$ cat config.mk
export PLATFORM = ihp-sg13g2
export DESIGN_NAME = pong_game_ctrl
export DESIGN_NICKNAME = d
export VERILOG_FILES = /design/src/rtl/pong_pkg.sv /design/src/rtl/pong_game_ctrl_tick_gen.sv /design/src/rtl/pong_game_ctrl.sv
export SDC_FILE = /design/constraint.sdc
export NUM_CORES = 1
export LEC_CHECK = 0
export BUFFER_PORTS_ARGS = -buffer_cell sg13g2_buf_2
export CAP_MARGIN = 10
export CORE_MARGIN = 20
export CORE_UTILIZATION = 55
export CTS_BUF_LIST = sg13g2_buf_4
export CTS_CLUSTER_SIZE = 5
export DETAILED_ROUTE_END_ITERATION = 10
export PLACE_DENSITY = 0.89
export SYNTH_ARGS = -nofsm -noshare
export SYNTH_HDL_FRONTEND = slang
export SYNTH_SLANG_ARGS = --single-unit
$ cat constraint.sdc
create_clock -name clk -period 4.2 [get_ports clk]
set_clock_uncertainty 0.2 [all_clocks]
set_input_delay 0.84 -clock clk [delete_from_list [all_inputs] [get_ports clk]]
set_output_delay 0.84 -clock clk [all_outputs]
set_load 0.01 [all_outputs]
$ cat src/rtl/pong_pkg.sv
// Shared encodings for the pong game controller: FSM state codes and serve directions.
package pong_pkg;

    localparam int unsigned GAME_STATE_W = 3;

    typedef enum logic [GAME_STATE_W-1:0] {
        IDLE  = 3'd0,
        SERVE = 3'd1,
        PLAY  = 3'd2,
        POINT = 3'd3,
        OVER  = 3'd4
    } game_state_t;

    localparam logic DIR_LEFT  = 1'b0;
    localparam logic DIR_RIGHT = 1'b1;

endpackage

$ cat src/rtl/pong_game_ctrl_tick_gen.sv
// Ball-step prescaler: one-cycle registered strobe every TICK_DIV cycles, held at zero while cleared.
module tick_gen #(
    parameter int unsigned TICK_DIV = 833333
) (
    input  logic clk,
    input  logic reset,
    input  logic clear,
    output logic tick
);

    localparam int unsigned CNT_W = (TICK_DIV > 1) ? $clog2(TICK_DIV) : 1;

    logic [CNT_W-1:0] count;

    always_ff @(posedge clk or negedge reset) begin
        if (!reset) begin
            count <= '0;
            tick  <= 1'b0;
        end else if (clear) begin
            count <= '0;
            tick  <= 1'b0;
        end else if (count == CNT_W'(TICK_DIV - 1)) begin
            count <= '0;
            tick  <= 1'b1;
        end else begin
            count <= count + CNT_W'(1);
            tick  <= 1'b0;
        end
    end

endmodule

$ cat src/rtl/pong_game_ctrl.sv
// Game sequencer for ball_movement: serve/play/point/over FSM, scoring, and
// tick-aligned bounce and step strobes.
module pong_game_ctrl
    import pong_pkg::*;
#(
    parameter int unsigned TICK_DIV    = 833333,
    parameter int unsigned SERVE_DELAY = 60,
    parameter int unsigned WIN_SCORE   = 7,
    parameter int unsigned SCORE_W     = 4
) (
    input  logic                    clk,
    input  logic                    reset,
    input  logic                    start,
    input  logic                    paddle_collision,
    input  logic                    wall_collision,
    input  logic                    miss_left,
    input  logic                    miss_right,
    output logic                    move_en,
    output logic                    ball_reset,
    output logic                    bounce_x,
    output logic                    bounce_y,
    output logic                    serve_dir,
    output logic [SCORE_W-1:0]      score_l,
    output logic [SCORE_W-1:0]      score_r,
    output logic [GAME_STATE_W-1:0] game_state,
    output logic                    game_over
);

    localparam int unsigned DLY_W = (SERVE_DELAY > 1) ? $clog2(SERVE_DELAY) : 1;

    game_state_t      state;
    logic [DLY_W-1:0] delay_cnt;
    logic             step_pend;
    logic             tick;
    logic             tick_clear;

    assign tick_clear = (state == IDLE) || (state == OVER) || (state == POINT);
    assign game_state = state;

    tick_gen #(
        .TICK_DIV(TICK_DIV)
    ) u_tick_gen (
        .clk  (clk),
        .reset(reset),
        .clear(tick_clear),
        .tick (tick)
    );

    always_ff @(posedge clk or negedge reset) begin
        if (!reset) begin
            state      <= IDLE;
            delay_cnt  <= '0;
            step_pend  <= 1'b0;
            move_en    <= 1'b0;
            ball_reset <= 1'b1;
            bounce_x   <= 1'b0;
            bounce_y   <= 1'b0;
            serve_dir  <= DIR_RIGHT;
            score_l    <= '0;
            score_r    <= '0;
            game_over  <= 1'b0;
        end else begin
            // Bounce pulses lead the step by one cycle so the reversed direction applies to that step.
            move_en   <= step_pend;
            step_pend <= 1'b0;
            bounce_x  <= 1'b0;
            bounce_y  <= 1'b0;

            case (state)
                IDLE, OVER: begin
                    if (start) begin
                        state      <= SERVE;
                        score_l    <= '0;
                        score_r    <= '0;
                        serve_dir  <= DIR_RIGHT;
                        delay_cnt  <= '0;
                        game_over  <= 1'b0;
                        ball_reset <= 1'b1;
                    end
                end
                SERVE: begin
                    if (tick) begin
                        if (delay_cnt == DLY_W'(SERVE_DELAY - 1)) begin
                            delay_cnt  <= '0;
                            state      <= PLAY;
                            ball_reset <= 1'b0;
                        end else begin
                            delay_cnt <= delay_cnt + DLY_W'(1);
                        end
                    end
                end
                PLAY: begin
                    if (tick) begin
                        if (miss_left) begin
                            if (score_r != SCORE_W'(WIN_SCORE))
                                score_r <= score_r + SCORE_W'(1);
                            serve_dir  <= DIR_LEFT;
                            state      <= POINT;
                            ball_reset <= 1'b1;
                        end else if (miss_right) begin
                            if (score_l != SCORE_W'(WIN_SCORE))
                                score_l <= score_l + SCORE_W'(1);
                            serve_dir  <= DIR_RIGHT;
                            state      <= POINT;
                            ball_reset <= 1'b1;
                        end else begin
                            bounce_x  <= paddle_collision;
                            bounce_y  <= wall_collision;
                            step_pend <= 1'b1;
                        end
                    end
                end
                POINT: begin
                    delay_cnt <= '0;
                    if (score_l == SCORE_W'(WIN_SCORE) || score_r == SCORE_W'(WIN_SCORE)) begin
                        state     <= OVER;
                        game_over <= 1'b1;
                    end else begin
                        state <= SERVE;
                    end
                end
                default: begin
                    state      <= IDLE;
                    ball_reset <= 1'b1;
                end
            endcase
        end
    end

endmodule

==> summary.md, run 1 <==
| Metric | Value |
|---|---|
| Final Wtd Congestion | roughly 0.48 |
| Cell count after synthesis | about 250 |
| Wl on Metal2 | between 3000 and 4000 um |
| Synth top area share | 54.0% |
| Critical path's most frequent cell | buf_1 |
| Cell area after technology mapping | between 4000 and 5000 um2 |
| Leading register cell type out of synthesis | dfrbpq_1 |
| Mean Syn Cell Area | 16.6 um2 |
| Number of vias in the routed layout | about 1800 |
| Leading cell type by number of instances after synthesis | dfrbpq_1 |
| Total Nets Final | 295 |
| Metal4 routed wirelength | between 150 and 200 um |
| Top Metal Used | Metal4 |
| # port buffers | 23 |
| Buffer cell driving the clock tree root | buf_4 |
| Crit path max-delay family | buffers and inverters |
| Postcts setup bufs | 0 |
| DRT iter0 DRCs | around 100 |
| Final max-slew violation count | 0 |
| Maximum Capacitance Violations | 0 |
| Gr usage total | 5.71% |
| # resized after CTS | 0 |
| Count of cell types in the netlist | 28 |
| Clock H-tree levels | 3 |
| Dominant cells by area after synthesis | dfrbpq_1, nor2_1, nand2_1, o21ai_1, xor2_1 |
| Data arrival time of the critical path | just under 0.9 ns |
| Horizontal die dimension | ~130 um |
| Setup violation total in the final timing report | 0 |
| Worst vdd ir | ~2.7 mV |
| Ant diodes | 0 |
| Setup TNS after final layout | 0 ns |
| Type of the worst min-delay path | reg2reg |
| Well tap count | 0 |
| Sequential element share of the synthesized area | approximately 54% |
| Filler Cell Count | around 360 |
| Post-CTS Hold Fix Bufs | 0 |
| I/O pin cnt | 24 |
| Number of global-route vias before repair | about 1700 |
| Critical path fanouts, max | 7 |
| P&R area growth vs syn | 10.0% |
| Top cells by instance count after synthesis | dfrbpq_1, nor2_1, nand2_1 |
| Syn nets | between 200 and 300 |
| Power density cells | ~200 nW/um2 |
| DIE AREA | between 15000 and 20000 um2 |
| Cell-by-cell trace of the critical path | buf_1 -> buf_1 -> buf_2 |
| Remaining routing DRC violations | 0 |
| CTS clk-pin slew, worst paths | 0.05 ns |
| Maximum achievable frequency | ~0.52 GHz |
| Total chip power | 0.876 mW |
| Row Count | 22 |
| Largest incremental delay on the critical path | roughly 0.24 ns |
| Leak | about 190 nW |
| Placeable core area | 7150 um2 |
| RSZ-0062 raised after global routing | false |
| Antenna violations before repair | 0 |
| Start of the worst register-to-register path | u_tick_gen.count[1] |
| Max transition margin | 86.1% |
| Total congestion overflow | 0 |
| Number of flip-flops and latches in the synthesized netlist | 45 |
| Final worst path period share | a little under half |
| Antenna Violating Nets Remaining | 0 |
| Largest net degree at the start of global routing | 9 |
| Detailed-route wire length | approximately 6400 um |
| Area leader, netlist | dfrbpq_1 |
| Startpoint class of the critical path | flip-flop |
| Worst Tran Pin Value | 0.349 ns |
| Total area of multi-input combinational cells | roughly 1800 um2 |
| Fraction of final layout cells with drive strength greater than 1 | between 10% and 20% |
| Worst setup path class | reg2out |
| Slowest cell on the critical path | dfrbpq_1 |
| Syn. warnings | 1 |
| Height of the die | approximately 130 um |
| Critical Path End Type | primary output |
| Min Tclk post-route | approximately 1.9 ns |
| TritonCTS sink count | 45 |
| TritonRoute pass-1 iters | 4 |
| First-pass GRT wire length | between 10000 and 15000 um |
| CP Data Required Time | 3.16 ns |
| HP Start | step_pend |
| Start point of the critical path | game_state[1] |
| Number of CTS-inserted buffers | 9 |
| Total buffers and inverters traversed by the critical path | 3 |
| Register Area | between 2000 and 2500 um2 |
| Number of vias per cell | 6.17 |
| Final hold vios | 0 |
| Clock tree buffer depth | 2 |
| Result of the run | finished clean |
| Metal3 wirelength from detailed routing | 2470 um |
| Routed WL per cell | between 20 and 25 um |
| Clock latency of the later-clocked register in the worst-skew pair | ~0.23 ns |
| Max-fanout violation count | 0 |
| TritonCTS clock tree | done |
| Initial cell density of the core | 57.2% |
| Dpl hpwl | a little over 5000 um |
[final cells by class]
class                   count  share of cell area (%)
repair buffers             36                    6.74
multi-input cells         182                    39.2
flip-flops and latches     45                    49.1
inverters                  14                    1.70
clock buffers               9                    2.91
clock inverters             3                   0.363
[placed cells by master, fill, tap and decap left out, types with 9 or more instances in the layout]
cell type and instances:
dfrbpq_1 45, a21oi_1 11, buf_4 9, nand2_1 24, buf_1 13, inv_1 17, nand4_1 11, o21ai_1 18
buf_2 23, xor2_1 11, nor2_1 36, nand3_1 15
[logic make-up (layout without fill, tap and decap cells)]
group	count (synthesis)	count (layout)	share of synthesized area, %
XOR/XNOR	19	19	6.75
AND/OR/NAND/NOR	125	125	26.9
flip-flops	45	45	54.0
AO/OA/AOI/OAI	35	35	8.17
buffers and inverters	19	62	2.84
multiplexers	3	3	1.33
[state kept, by name (all words and copies together) (netlist names)]
name              flops
delay_cnt             6
serve_dir             1
game_state            3
u_tick_gen.tick       1
score_l               4
u_tick_gen.count     20
score_r               4
ball_reset            1
move_en               1
bounce_y              1
step_pend             1
bounce_x              1
game_over             1
[worst reg2reg max path: cells and delay by family (launching register included)]
kind	cells	stage delay, ns
AND/OR/NAND/NOR	4	0.95
flip-flops	1	0.24
XOR/XNOR	1	0.14
[through the flow]
| stage | instances | hold slack (ns) | instance area, um2 | util (%) | worst slack (ns) |
|---|---|---|---|---|---|
| global placement | 277 | -0.0160 | 4350 | 60.8 | 2.32 |
| floorplan | 246 | -0.0164 | 4080 | - | 2.43 |
| detailed placement | 277 | 0.00138 | 4350 | 60.8 | 2.27 |
| global route | 289 | 0.0300 | 4490 | 62.9 | 2.21 |
| finish | 289 | 0.0236 | 4490 | 62.9 | 2.27 |
| CTS | 289 | 0.0208 | 4490 | 62.9 | 2.27 |
[final timing paths]
path / end / slack (ns) / cells past startpoint
setup / recovery: game_state[1] / 2.27 / 3
hold / removal: move_en / 0.02 / 0
setup reg to reg: u_tick_gen.count[19] / 2.55 / 5
hold reg to reg: move_en / 0.02 / 0
max in group asynchronous: score_l[3] / 2.63 / 3
min in group asynchronous: u_tick_gen.count[7] / 0.66 / 1
[where the power goes]
group | internal [mW] | switching [mW]
Sequential | 0.625 | 0.0251
Combinational | 0.0261 | 0.0296
Clock | 0.0807 | 0.0890
Total | 0.732 | 0.144
[per-layer routing]
layer | up-vias | GRT usage, %
Metal3 | 30 | 7.48
Metal4 | 0 | 0.180
Metal5 | - | 0
Metal2 | 792 | 16.4
Metal1 | 961 | -
(Power assumes the default switching activity.)
==> inputs of run 2 (changes only) <==
ABC_AREA = 1   (was default)
CORE_UTILIZATION = 53   (was 55)
PLACE_DENSITY = 0.9   (was 0.89)
clock period = 1.75 ns   (was 4.2 ns; I/O delays follow)
==> summary.md, run 2 <==
| Metric | Value |
|---|---|
| Result of the run | finished clean (unchanged) |
| Number of flip-flops under the largest register name | 20 (unchanged) |
| Leading register cell type out of synthesis | dfrbpq_1 (unchanged) |
| Row Count | 21 (was 22) |
| DRT iter0 DRCs | 71 (was 103) |
| TritonCTS sink count | 45 (unchanged) |
| Leading cell type by number of instances after synthesis | nor2_1 (was dfrbpq_1) |
| # resized after CTS | 0 (unchanged) |
| Startpoint class of the critical path | flip-flop (unchanged) |
| Critical path fanouts, max | 5 (was 7) |
| Total congestion overflow | 0 (unchanged) |
| Most common cell after layout, fill and taps aside | nor2_1 (was dfrbpq_1) |
| Ant diodes | 0 (unchanged) |
| Number of flip-flops and latches in the synthesized netlist | 45 (unchanged) |
| Top cells by instance count after synthesis | nor2_1, dfrbpq_1, inv_1 (was dfrbpq_1, nor2_1, nand2_1) |
| P&R area growth vs syn | 12.7% (was 10.0%) |
| Maximum achievable frequency | between 0.6 and 0.7 GHz |
| Worst setup path class | reg2reg (was reg2out) |
| Total Nets Final | 308 (was 295) |
| Setup violation total in the final timing report | 0 (unchanged) |
| Leak | 167 nW (was 189 nW) |
| Number of vias per cell | 5.86 (was 6.17) |
| Metal3 wirelength from detailed routing | 2590 um (was 2470 um) |
| Critical Path End Type | flip-flop (was primary output) |
| Fraction of final layout cells with drive strength greater than 1 | 13.9% (was 12.1%) |
| Metal4 routed wirelength | 208 um (was 170 um) |
| Mean Syn Cell Area | 15.4 um2 (was 16.6 um2) |
| Top library cells by usage in the layout, fill and taps aside | nor2_1, dfrbpq_1, inv_1 (was dfrbpq_1, nor2_1, nand2_1) |
| Top Registers | u_tick_gen.count: 20 flops, delay_cnt: 6 flops (unchanged) |
| Syn. warnings | 1 (unchanged) |
| Horizontal die dimension | 125 um (was 126 um) |
| First-pass GRT wire length | 10300 um (was 10200 um) |
| Cell count after synthesis | 251 (was 246) |
| # port buffers | 23 (unchanged) |
| Well tap count | 0 (unchanged) |
| Dpl hpwl | 4970 um (was 5050 um) |
| Number of vias in the routed layout | 1770 (was 1783) |
| Max transition margin | 89.2% (was 86.1%) |
| Final Wtd Congestion | 0.489 (was 0.478) |
| Antenna violations before repair | 0 (unchanged) |
| Dominant cells by area after synthesis | dfrbpq_1, nor2_1, nand2_1, inv_1, nor3_1 (was dfrbpq_1, nor2_1, nand2_1, o21ai_1, xor2_1) |
| TritonRoute pass-1 iters | 4 (unchanged) |
| Type of the worst min-delay path | in2reg (was reg2reg) |
| Final worst-path setup slack | 0.133 ns (was 2.27 ns) |
| Register with the most flip-flops | u_tick_gen.count (unchanged) |
| Number of cells in the finished layout apart from fillers | 302 (was 289) |
| Max-fanout violation count | 0 (unchanged) |
| I/O pin cnt | 24 (unchanged) |
| Post-place setup slack | 0.125 ns (was 2.27 ns) |
| Number of CTS-inserted buffers | 9 (unchanged) |
| CP Data Required Time | 1.66 ns (was 3.16 ns) |
| Initial cell density of the core | 57.2% (about the same) |
| Clock tree buffer depth | 2 (unchanged) |
| Remaining routing DRC violations | 0 (unchanged) |
| CTS clk-pin slew, worst paths | 0.04 ns (was 0.05 ns) |
| Largest net degree at the start of global routing | 9 (unchanged) |
| Synth top area share | 57.2% (was 54.0%) |
| Final worst path period share | 92.4% |
| Final hold vios | 0 (unchanged) |
| Count of cell types in the netlist | 21 (was 28) |
| Data arrival time of the critical path | 1.53 ns (was 0.89 ns) |
| Buffer cell driving the clock tree root | buf_4 (unchanged) |
| Placeable core area | 6740 um2 (was 7150 um2) |
| Wl on Metal2 | 3440 um (was 3780 um) |
| Height of the die | 125 um (was 126 um) |
| Maximum Capacitance Violations | 0 (unchanged) |
| Clock latency of the later-clocked register in the worst-skew pair | 0.23 ns (about the same) |
| Final Core Density | 64.4% (was 62.9%) |
| Routed WL per cell | 20.6 um (was 22.2 um) |
| Worst Tran Pin Value | 0.271 ns (was 0.349 ns) |
| Worst vdd ir | 7.79 mV (was 2.73 mV) |
| Syn nets | 258 (was 253) |
| Area leader, netlist | dfrbpq_1 (unchanged) |
| Cell area after technology mapping | 3860 um2 (was 4080 um2) |
| Detailed-route wire length | 6230 um (was 6420 um) |
| Final max-slew violation count | 0 (unchanged) |
| Clock H-tree levels | 3 (unchanged) |
| Sequential element share of the synthesized area | 57.2% (was 54.0%) |
| Power density cells | 579 nW/um2 (was 195 nW/um2) |
| DIE AREA | 15700 um2 (was 15900 um2) |
| Cell count after placement | 287 (was 277) |
| Number of global-route vias before repair | 1785 (was 1719) |
| Total chip power | 2.52 mW (was 0.876 mW) |
| Min Tclk post-route | about 1.6 ns |
| Antenna Violating Nets Remaining | 0 (unchanged) |
| Gr usage total | 5.90% (was 5.71%) |
| TritonCTS clock tree | done (unchanged) |
run 2: cell count changes in the layout (fill, tap and decap cells not counted), sizes merged, moves of 6 or more:
| cell | before | now |
|---|---|---|
| xor2 | 11 | 0 |
| inv | 17 | 44 |
| nor2 | 37 | 50 |
| nand2b | 8 | 2 |
| xnor2 | 8 | 0 |
| nor3 | 3 | 26 |
| o21ai | 18 | 7 |
| nand3 | 15 | 9 |
| nand2 | 24 | 33 |
| nand4 | 11 | 3 |
run 2: worst paths after layout:
kind	start	to	slack [ns]	cells after the start
min in group asynchronous	reset	u_tick_gen.count[17]	0.13	1
setup / recovery	u_tick_gen.count[0]	u_tick_gen.count[19]	0.13	10
setup reg to reg	u_tick_gen.count[0]	u_tick_gen.count[19]	0.13	10
max in group asynchronous	reset	delay_cnt[4]	0.81	3
hold reg to reg	u_tick_gen.count[0]	u_tick_gen.count[0]	0.09	1
hold / removal	paddle_collision	bounce_x	0.08	2
run 2: cell families after synthesis:
family | synth area share [%]
and+or+nand+nor | 31.1
DFF | 57.2
buffers and inverters | 5.84
AOI/OAI and AO/OA | 5.88
run 2: layer usage:
metal   share of wire, %  up-vias  track usage [%]
Metal1                 -      942                -
Metal2                55      787             15.5
Metal3                41       41             8.93
Metal4               3.3        0                0
Metal5                 0        -                0
run 2: repair_timing:
action	CTS	global route
hold buffers	1	0
endpoints found under the setup margin	0	3
setup buffers	0	2
endpoints found under the hold margin	1	0
run 2: layout make-up:
class	count	area [um2]
clock buffer	9	131
clock inverter	3	16.3
fill	348	2400
inverter	41	225
multi-input combinational	165	1430
sequential	45	2200
timing repair buffer	39	343
run 2: power breakdown:
group / total (mW) / switching, mW / internal (mW)
clock: 0.404 / 0.211 / 0.194
combinational: 0.534 / 0.355 / 0.178
sequential: 1.58 / 0.0470 / 1.53
run 2: per-stage QoR:
step | hold slack, ns | cell area (um2) | setup TNS [ns]
after floorplan | -0.0164 | 3860 | 0
after global placement | -0.0151 | 4160 | 0
after detailed placement | -0.0140 | 4160 | 0
after CTS | 0.0621 | 4320 | 0
after global routing | 0.0487 | 4350 | -0.0592
final | 0.0775 | 4350 | 0
run 2: worst max-delay path, stage by stage (launching register included):
cell	delay, ns
dfrbpq_1	0.21
nand2_2	0.07
nor3_2	0.15
nand3_1	0.15
nor3_2	0.13
nand3_1	0.11
buf_4	0.10
nor3_2	0.13
nand2_1	0.10
nand2_1	0.05
nor2b_2	0.09
==> inputs of run 3 (changes only) <==
ABC_AREA = 0   (was 1)
CORE_UTILIZATION = 54   (was 53)
PLACE_DENSITY = 0.91   (was 0.9)
==> summary.md, run 3 (synthesis gave the netlist of run 1 again) <==
| Metric | Value |
|---|---|
| Horizontal die dimension | 127 um (was 125 um) |
| Critical Path End Type | flip-flop (unchanged) |
| Worst vdd ir | 1.68 mV (was 7.79 mV) |
| Power density cells | 462 nW/um2 (was 579 nW/um2) |
| Setup TNS after final layout | 0 ns (unchanged) |
| Final Cell Area | 4540 um2 (was 4350 um2) |
| Top Registers | u_tick_gen.count: 20 flops, delay_cnt: 6 flops (unchanged) |
| Number of vias per cell | 6.11 (was 5.86) |
| Detailed-route wire length | 6410 um (was 6230 um) |
| Final max-slew violation count | 0 (unchanged) |
| CP Data Required Time | 1.66 ns (about the same) |
| Post-CTS Hold Fix Bufs | 0 (was 1) |
| First-pass GRT wire length | 10300 um (about the same) |
| Top library cells by usage in the layout, fill and taps aside | dfrbpq_1, nor2_1, nand2_1 (was nor2_1, dfrbpq_1, inv_1) |
| Worst Tran Pin Value | 0.338 ns (was 0.271 ns) |
| Register with the most flip-flops | u_tick_gen.count (unchanged) |
| Cell count after placement | 282 (was 287) |
| Dpl hpwl | 5070 um (was 4970 um) |
| Row Count | 22 (was 21) |
| Maximum Capacitance Violations | 0 (unchanged) |
| DIE AREA | 16100 um2 (was 15700 um2) |
| Fraction of final layout cells with drive strength greater than 1 | 12.2% (was 13.9%) |
| Number of vias in the routed layout | 1796 (was 1770) |
| TritonCTS clock tree | done (unchanged) |
| Data arrival time of the critical path | 1.37 ns (was 1.53 ns) |
| Max-fanout violation count | 0 (unchanged) |
| Startpoint class of the critical path | flip-flop (unchanged) |
| Postcts setup bufs | 0 (unchanged) |
| TritonRoute pass-1 iters | 4 (unchanged) |
| Number of flip-flops under the largest register name | 20 (unchanged) |
| Remaining routing DRC violations | 0 (unchanged) |
| Total congestion overflow | 0 (unchanged) |
| Clock tree buffer depth | 2 (unchanged) |
| Antenna violations before repair | 0 (unchanged) |
| Number of cells in the finished layout apart from fillers | 294 (was 302) |
| Min Tclk post-route | 1.46 ns (was 1.62 ns) |
| Antenna Violating Nets Remaining | 0 (unchanged) |
| Clock latency of the later-clocked register in the worst-skew pair | 0.23 ns (about the same) |
| Result of the run | finished clean (unchanged) |
| Placed Area | 4390 um2 (was 4160 um2) |
| Well tap count | 0 (unchanged) |
| Most common cell after layout, fill and taps aside | dfrbpq_1 (was nor2_1) |
| I/O pin cnt | 24 (unchanged) |
| Setup violation total in the final timing report | 0 (unchanged) |
| Final hold vios | 0 (unchanged) |
| Clock H-tree levels | 3 (unchanged) |
| CTS clk-pin slew, worst paths | 0.05 ns (was 0.04 ns) |
| Initial cell density of the core | 56.8% (was 57.2%) |
| Number of global-route vias before repair | 1744 (was 1785) |
| Number of CTS-inserted buffers | 9 (unchanged) |
| Ant diodes | 0 (unchanged) |
| Final Wtd Congestion | 0.469 (was 0.489) |
| Critical path fanouts, max | 6 (was 5) |
| Tightest hold margin | 0.00135 ns (was 0.0775 ns) |
| Gr usage total | 5.72% (was 5.90%) |
| Type of the worst min-delay path | reg2reg (was in2reg) |
| Buffer cell driving the clock tree root | buf_4 (unchanged) |
| Share of power burned in registers | 74.4% (was 62.7%) |
| Internal Pwr Total | 1.76 mW (was 1.91 mW) |
| Comb power frac | 6.5% (was 21.2%) |
| TritonCTS sink count | 45 (unchanged) |
| DRT iter0 DRCs | 133 (was 71) |
| Filler Cell Count | 363 (was 348) |
| Height of the die | 127 um (was 125 um) |
| Net switching power | 0.338 mW (was 0.613 mW) |
| Routed WL per cell | 21.8 um (was 20.6 um) |
| Final worst path period share | 83.7% (was 92.4%) |
| Max transition margin | 86.5% (was 89.2%) |
| Worst setup path class | reg2reg (unchanged) |
| Maximum achievable frequency | 0.683 GHz (was 0.618 GHz) |
| # resized after CTS | 0 (unchanged) |
| Placeable core area | 7190 um2 (was 6740 um2) |
| Share of power burned in the clock network | 19.0% (was 16.1%) |
| RSZ-0062 raised after global routing | false |
| Largest net degree at the start of global routing | 9 (unchanged) |
| P&R area growth vs syn | 11.1% (was 12.7%) |
| Leak | 188 nW (was 167 nW) |
| Total Nets Final | 300 (was 308) |
| # port buffers | 23 (unchanged) |
| Sw Ratio | 16.1% (was 24.3%) |
[run 3: worst paths after layout]
| kind | cells after the start | end | start | slack, ns |
|---|---|---|---|---|
| worst max-delay path | 5 | u_tick_gen.count[19] | u_tick_gen.count[0] | 0.29 |
| max in group asynchronous | 3 | u_tick_gen.count[14] | reset | 0.80 |
| min in group asynchronous | 1 | u_tick_gen.tick | reset | 0.13 |
| worst min register to register | 0 | move_en | step_pend | 0.001 |
| worst max register to register | 5 | u_tick_gen.count[19] | u_tick_gen.count[0] | 0.29 |
| worst min-delay path | 0 | move_en | step_pend | 0.001 |
[run 3: critical path: stages, from the launching register on]
cell	delay, ns
dfrbpq_1	0.26
nand4_1	0.19
nor4_2	0.33
nand4_1	0.19
xor2_1	0.13
nor2_2	0.05
[run 3: cell type report]
type | count | area, um2 | area share, %
multi-input cells | 182 | 1760 | 38.9
repair buffers | 41 | 347 | 7.64
inverters | 14 | 76.2 | 1.68
flip-flops and latches | 45 | 2200 | 48.6
clock buffers | 9 | 131 | 2.88
clock inverters | 3 | 16.3 | 0.360
[run 3: stage by stage]
step	worst slack, ns	power, mW	utilization, %
global placement	0.339	1.70	61.1
floorplan	0.332	1.65	-
CTS	0.302	2.11	63.2
detailed placement	0.293	1.72	61.1
global route	0.204	2.17	63.2
finish	0.286	2.10	63.2
[run 3: routing by layer]
metal | wire, um | GRT usage (%) | vias to the layer above
Metal1 | - | - | 975
Metal5 | 0 | 0 | -
Metal2 | 3770 | 15.3 | 794
Metal4 | 91 | 0 | 0
Metal3 | 2540 | 8.43 | 27
[run 3: power groups by stage]
stage / Clock, mW / Sequential (mW) / Combinational (mW)
final: 0.399 / 1.56 / 0.137
after global routing: 0.450 / 1.57 / 0.155
after detailed placement: 0 / 1.58 / 0.139
after floorplan: 0 / 1.56 / 0.0944
after CTS: 0.413 / 1.56 / 0.140
after global placement: 0 / 1.57 / 0.132
